[src/rtl/lut_mux_fn.sv]
// Runtime-programmable function generator: a 2^SEL_W-entry table of 2-bit codes
// (0, 1, rv, ~rv) is loaded serially, then indexed by sel to produce a registered f.
module lut_mux_fn #(
    parameter int SEL_W = 3
) (
    input  logic             clk,
    input  logic             rst,
    input  logic [SEL_W-1:0] sel,
    input  logic             rv,
    input  logic             in_valid,
    input  logic             cfg_start,
    input  logic             cfg_valid,
    input  logic [1:0]       cfg_data,
    output logic             cfg_ready,
    output logic             cfg_done,
    output logic             f,
    output logic             f_valid
);

    // state | meaning
    // LOAD  | accepting table entries serially, evaluations ignored
    // RUN   | table frozen, in_valid evaluates table[sel] against rv

    localparam int DEPTH = 1 << SEL_W;
    localparam logic [SEL_W-1:0] LAST_IDX = SEL_W'(DEPTH - 1);
    localparam logic [SEL_W-1:0] IDX_ONE  = SEL_W'(1);

    typedef enum logic {
        LOAD = 1'b0,
        RUN  = 1'b1
    } state_t;

    state_t           state_q;
    logic [SEL_W-1:0] idx_q;
    logic [1:0]       lut_q [DEPTH];
    logic             f_q;
    logic             f_valid_q;
    logic             cfg_done_q;
    logic [1:0]       code;
    logic             f_d;

    // Decode sees the table register directly, so a write is visible one cycle later.
    always_comb begin
        code = lut_q[sel];
        f_d  = 1'b0;
        case (code)
            2'b00: f_d = 1'b0;
            2'b01: f_d = 1'b1;
            2'b10: f_d = rv;
            2'b11: f_d = ~rv;
            default: f_d = 1'b0;
        endcase
    end

    always_ff @(posedge clk) begin
        if (rst) begin
            state_q    <= LOAD;
            idx_q      <= '0;
            f_q        <= 1'b0;
            f_valid_q  <= 1'b0;
            cfg_done_q <= 1'b0;
            for (int i = 0; i < DEPTH; i++) begin
                lut_q[i] <= 2'b00;
            end
        end else begin
            cfg_done_q <= 1'b0;
            f_valid_q  <= 1'b0;
            case (state_q)
                LOAD: begin
                    if (cfg_start) begin
                        idx_q <= '0;
                    end else if (cfg_valid) begin
                        lut_q[idx_q] <= cfg_data;
                        if (idx_q == LAST_IDX) begin
                            idx_q      <= '0;
                            state_q    <= RUN;
                            cfg_done_q <= 1'b1;
                        end else begin
                            idx_q <= idx_q + IDX_ONE;
                        end
                    end
                end
                RUN: begin
                    // An evaluation coinciding with cfg_start still uses the old table.
                    if (in_valid) begin
                        f_q       <= f_d;
                        f_valid_q <= 1'b1;
                    end
                    if (cfg_start) begin
                        state_q <= LOAD;
                        idx_q   <= '0;
                    end
                end
                default: state_q <= LOAD;
            endcase
        end
    end

    assign cfg_ready = (state_q == LOAD);
    assign cfg_done  = cfg_done_q;
    assign f         = f_q;
    assign f_valid   = f_valid_q;

endmodule

[config.mk]
export PLATFORM = asap7
export DESIGN_NAME = lut_mux_fn
export DESIGN_NICKNAME = d
export VERILOG_FILES = /design/src/rtl/lut_mux_fn.sv
export SDC_FILE = /design/constraint.sdc
export NUM_CORES = 1
export LEC_CHECK = 0
export BUFFER_PORTS_ARGS = -buffer_cell BUFx4_ASAP7_75t_R
export CAP_MARGIN = 10
export CORE_ASPECT_RATIO = 1.2
export CORE_UTILIZATION = 57
export CORNER = BC
export DETAILED_ROUTE_END_ITERATION = 8
export PLACE_DENSITY = 0.76
export SLEW_MARGIN = 5
export SYNTH_ARGS = -nofsm -noshare
export SYNTH_HDL_FRONTEND = slang
export SYNTH_SLANG_ARGS = --single-unit
[constraint.sdc]
# times in ps, capacitances in fF
create_clock -name clk -period 200 [get_ports clk]
set_input_delay 50 -clock clk [delete_from_list [all_inputs] [get_ports clk]]
set_output_delay 50 -clock clk [all_outputs]
set_load 0.5 [all_outputs]
==> reports/results.ini <==
[outcome]
outcome=finished, final reports clean

[worst_setup_path]
critPathRequiredTime_ps=150
critPathLaunch=state_q
regToRegEndpoint=lut_q[4][0]
endpoint=cfg_ready
slowest_delay_ps=44
rr_worst_depth=4
startpoint_type=flop
cp_slowest_cell=DFFHQNx1
critPathCaptureType=output pin
r2r_setup_slack_ps=38
arrival_ps=118
reg2reg_from=idx_q[0]
critPathKind=flop to output pin
path_cells=BUFx3, BUFx4
path_max_fanout=5

[yosys]
synth_warnings=1
yosys_register_bits=23
yosysTopAreaCell=DFFHQNx1
async_flop_share_pct=0
avgSynthCellArea_sq_um=0.134
synth_ff_type=DFFHQNx1
synth_common_cells=23 x DFFHQNx1, 16 x INVx1, 11 x AO21x1
netlist_area_sq_um=16.9
synth.distinct_cells=22
synth_top_area_share_pct=39.6
syn_nets=137
synth.yosys.seq_area_share_pct=39.6
synth_area_leaders=DFFHQNx1 40%, NOR3x1 7.6%, OA21x2 6.0%
synthCells=126
yosysMostFrequentCell=DFFHQNx1

[placement]
gp_congestion=0.514
placed_cell_area_sq_um=19.4
dp_slack_ps=10.8
dp_cells=180
hpwl_microns=208
place.port_buffers=14

[final_layout]
nNetsFinal=154
drive_gt1_share_pct=31.0
fill_cells=164
layout.cells.non_filler=184
syn2layout_area_growth_pct=16.3
n_antenna_cell=0
finish.instance_area_sq_um=19.7
final_util_pct=70.7

[cts]
cts_buffer_depth=2
cts_buffers=3
cts_sinks=23
clock_latency_ps=35
holdBufCountCts=0
cts_tree=done
clk_pin_slew_worst_paths_ps=28
cts_resized=0
cts_setup_buffers=0
cts_root_buf=BUFx2
h-tree-depth=1

[die]
core_area_sq_um=27.9
rows=21
io_pins=15
die_w_microns=6.98
dieArea_sq_um=55.6
initial_core_util_pct=60.8
die_h_microns=7.97

[grt]
overflow=0
grt_pass1_vias=1124
grt_pass1_wl_microns=452
track_usage_pct=6.27
grt_max_degree=21

[detailed_routing]
routed-wl-m4_microns=12
dr_wl_m3_microns=128
wire_per_inst_microns=1.40
drc=0
wl_m2_microns=104
wl_microns=257
drt_iter0_drc=14
first_pass_iters=2
vias=1120
antenna_left=0
viasPerCell=6.09

[timing]
hold_viol_final=0
maxSlewViolCount=0
setup_tns_ps=0
fin_crit_sh_pct=83.9
layout_min_cycle_time_ps=168
rsz0062_at_grt=no
tightest_slew_ps=60.8
fmax_mhz=5960
slew-limit-headroom_pct=81.0
hold-worst-slack_ps=24.5
fin_ws_ps=32.1
fin_skew_ps=2.83
setup_viol=0

[power]
p_leak_nw=11.8
p_total_mw=0.293
power.density_nw_per_um2=14900
ir_drop_mv=6.09

[job]
cap_violations=0

[hold_path]
hp-class=input pin to flop

## cells by family after synthesis
| logic type | share of synthesized area, % |
|---|---|
| buffers and inverters | 6.28 |
| DFF | 39.6 |
| and+or+nand+nor | 25.0 |
| xor gates and xnor gates | 0.947 |
| AOI/OAI and AO/OA | 28.1 |
## state kept, by name, summed over array words and instances (netlist names)
register / count
idx_q: 3
f: 1
cfg_done: 1
state_q: 1
f_valid: 1
lut_q: 16
## metal layers
layer,track usage (%),share of wire (%),vias up
M2,12.8,40,597
M3,13.3,50,40
M7,0,0,-
M4,1.41,4.7,11
M1,-,-,472
M5,3.03,4.7,0
M6,0,0,0
## cell type report
class | count | area, sq um | area share (%)
clock buffer | 4 | 0.292 | 1.48
inverter | 16 | 0.700 | 3.55
timing repair buffer | 16 | 1.60 | 8.14
multi-input combinational | 83 | 9.17 | 46.6
sequential | 23 | 6.71 | 34.0
tap | 42 | 1.22 | 6.22
## how the worst min path moves through the flow
stage,startpoint,endpoint,slack (ps),depth (start not counted)
floorplan,lut_q[1][1],lut_q[1][1],45,2
global placement,lut_q[5][1],lut_q[5][1],46,2
detailed placement,lut_q[5][1],lut_q[5][1],47,2
CTS,cfg_start,state_q,24,2
global route,cfg_start,state_q,24,2
finish,cfg_start,state_q,25,2
## critical path: cells and delay by family, from the launching register on
family / cells / cell delay, ps
buffers and inverters: 2 / 38
DFF: 1 / 44
## where the power goes
group	leakage [nW]	switching (mW)	internal, mW
clock	0.174	0.0516	0.0269
sequential	3.79	0.00234	0.175
combinational	7.88	0.0195	0.0183
total	11.8	0.0734	0.220
## layout by cell type (no fill, tap or decap)
cell type   n
DFFHQNx1   23
AO21x1     11
AO32x1      1
OA31x2      1
NOR3x1      8
BUFx4      14
AND4x1      2
BUFx2       4
INVx1      16
AND2x2      5
OR4x1       3
NAND2x1     7
AOI21x1     1
NOR2x1      4
BUFx3       2
OAI21x1     8
OA21x2     10
AOI211x1    2
AO211x2     2
OR3x1       7
AND3x1      5
XOR2x2      1
OA211x2     5
No activity file was read; power rests on OpenSTA's default activity.
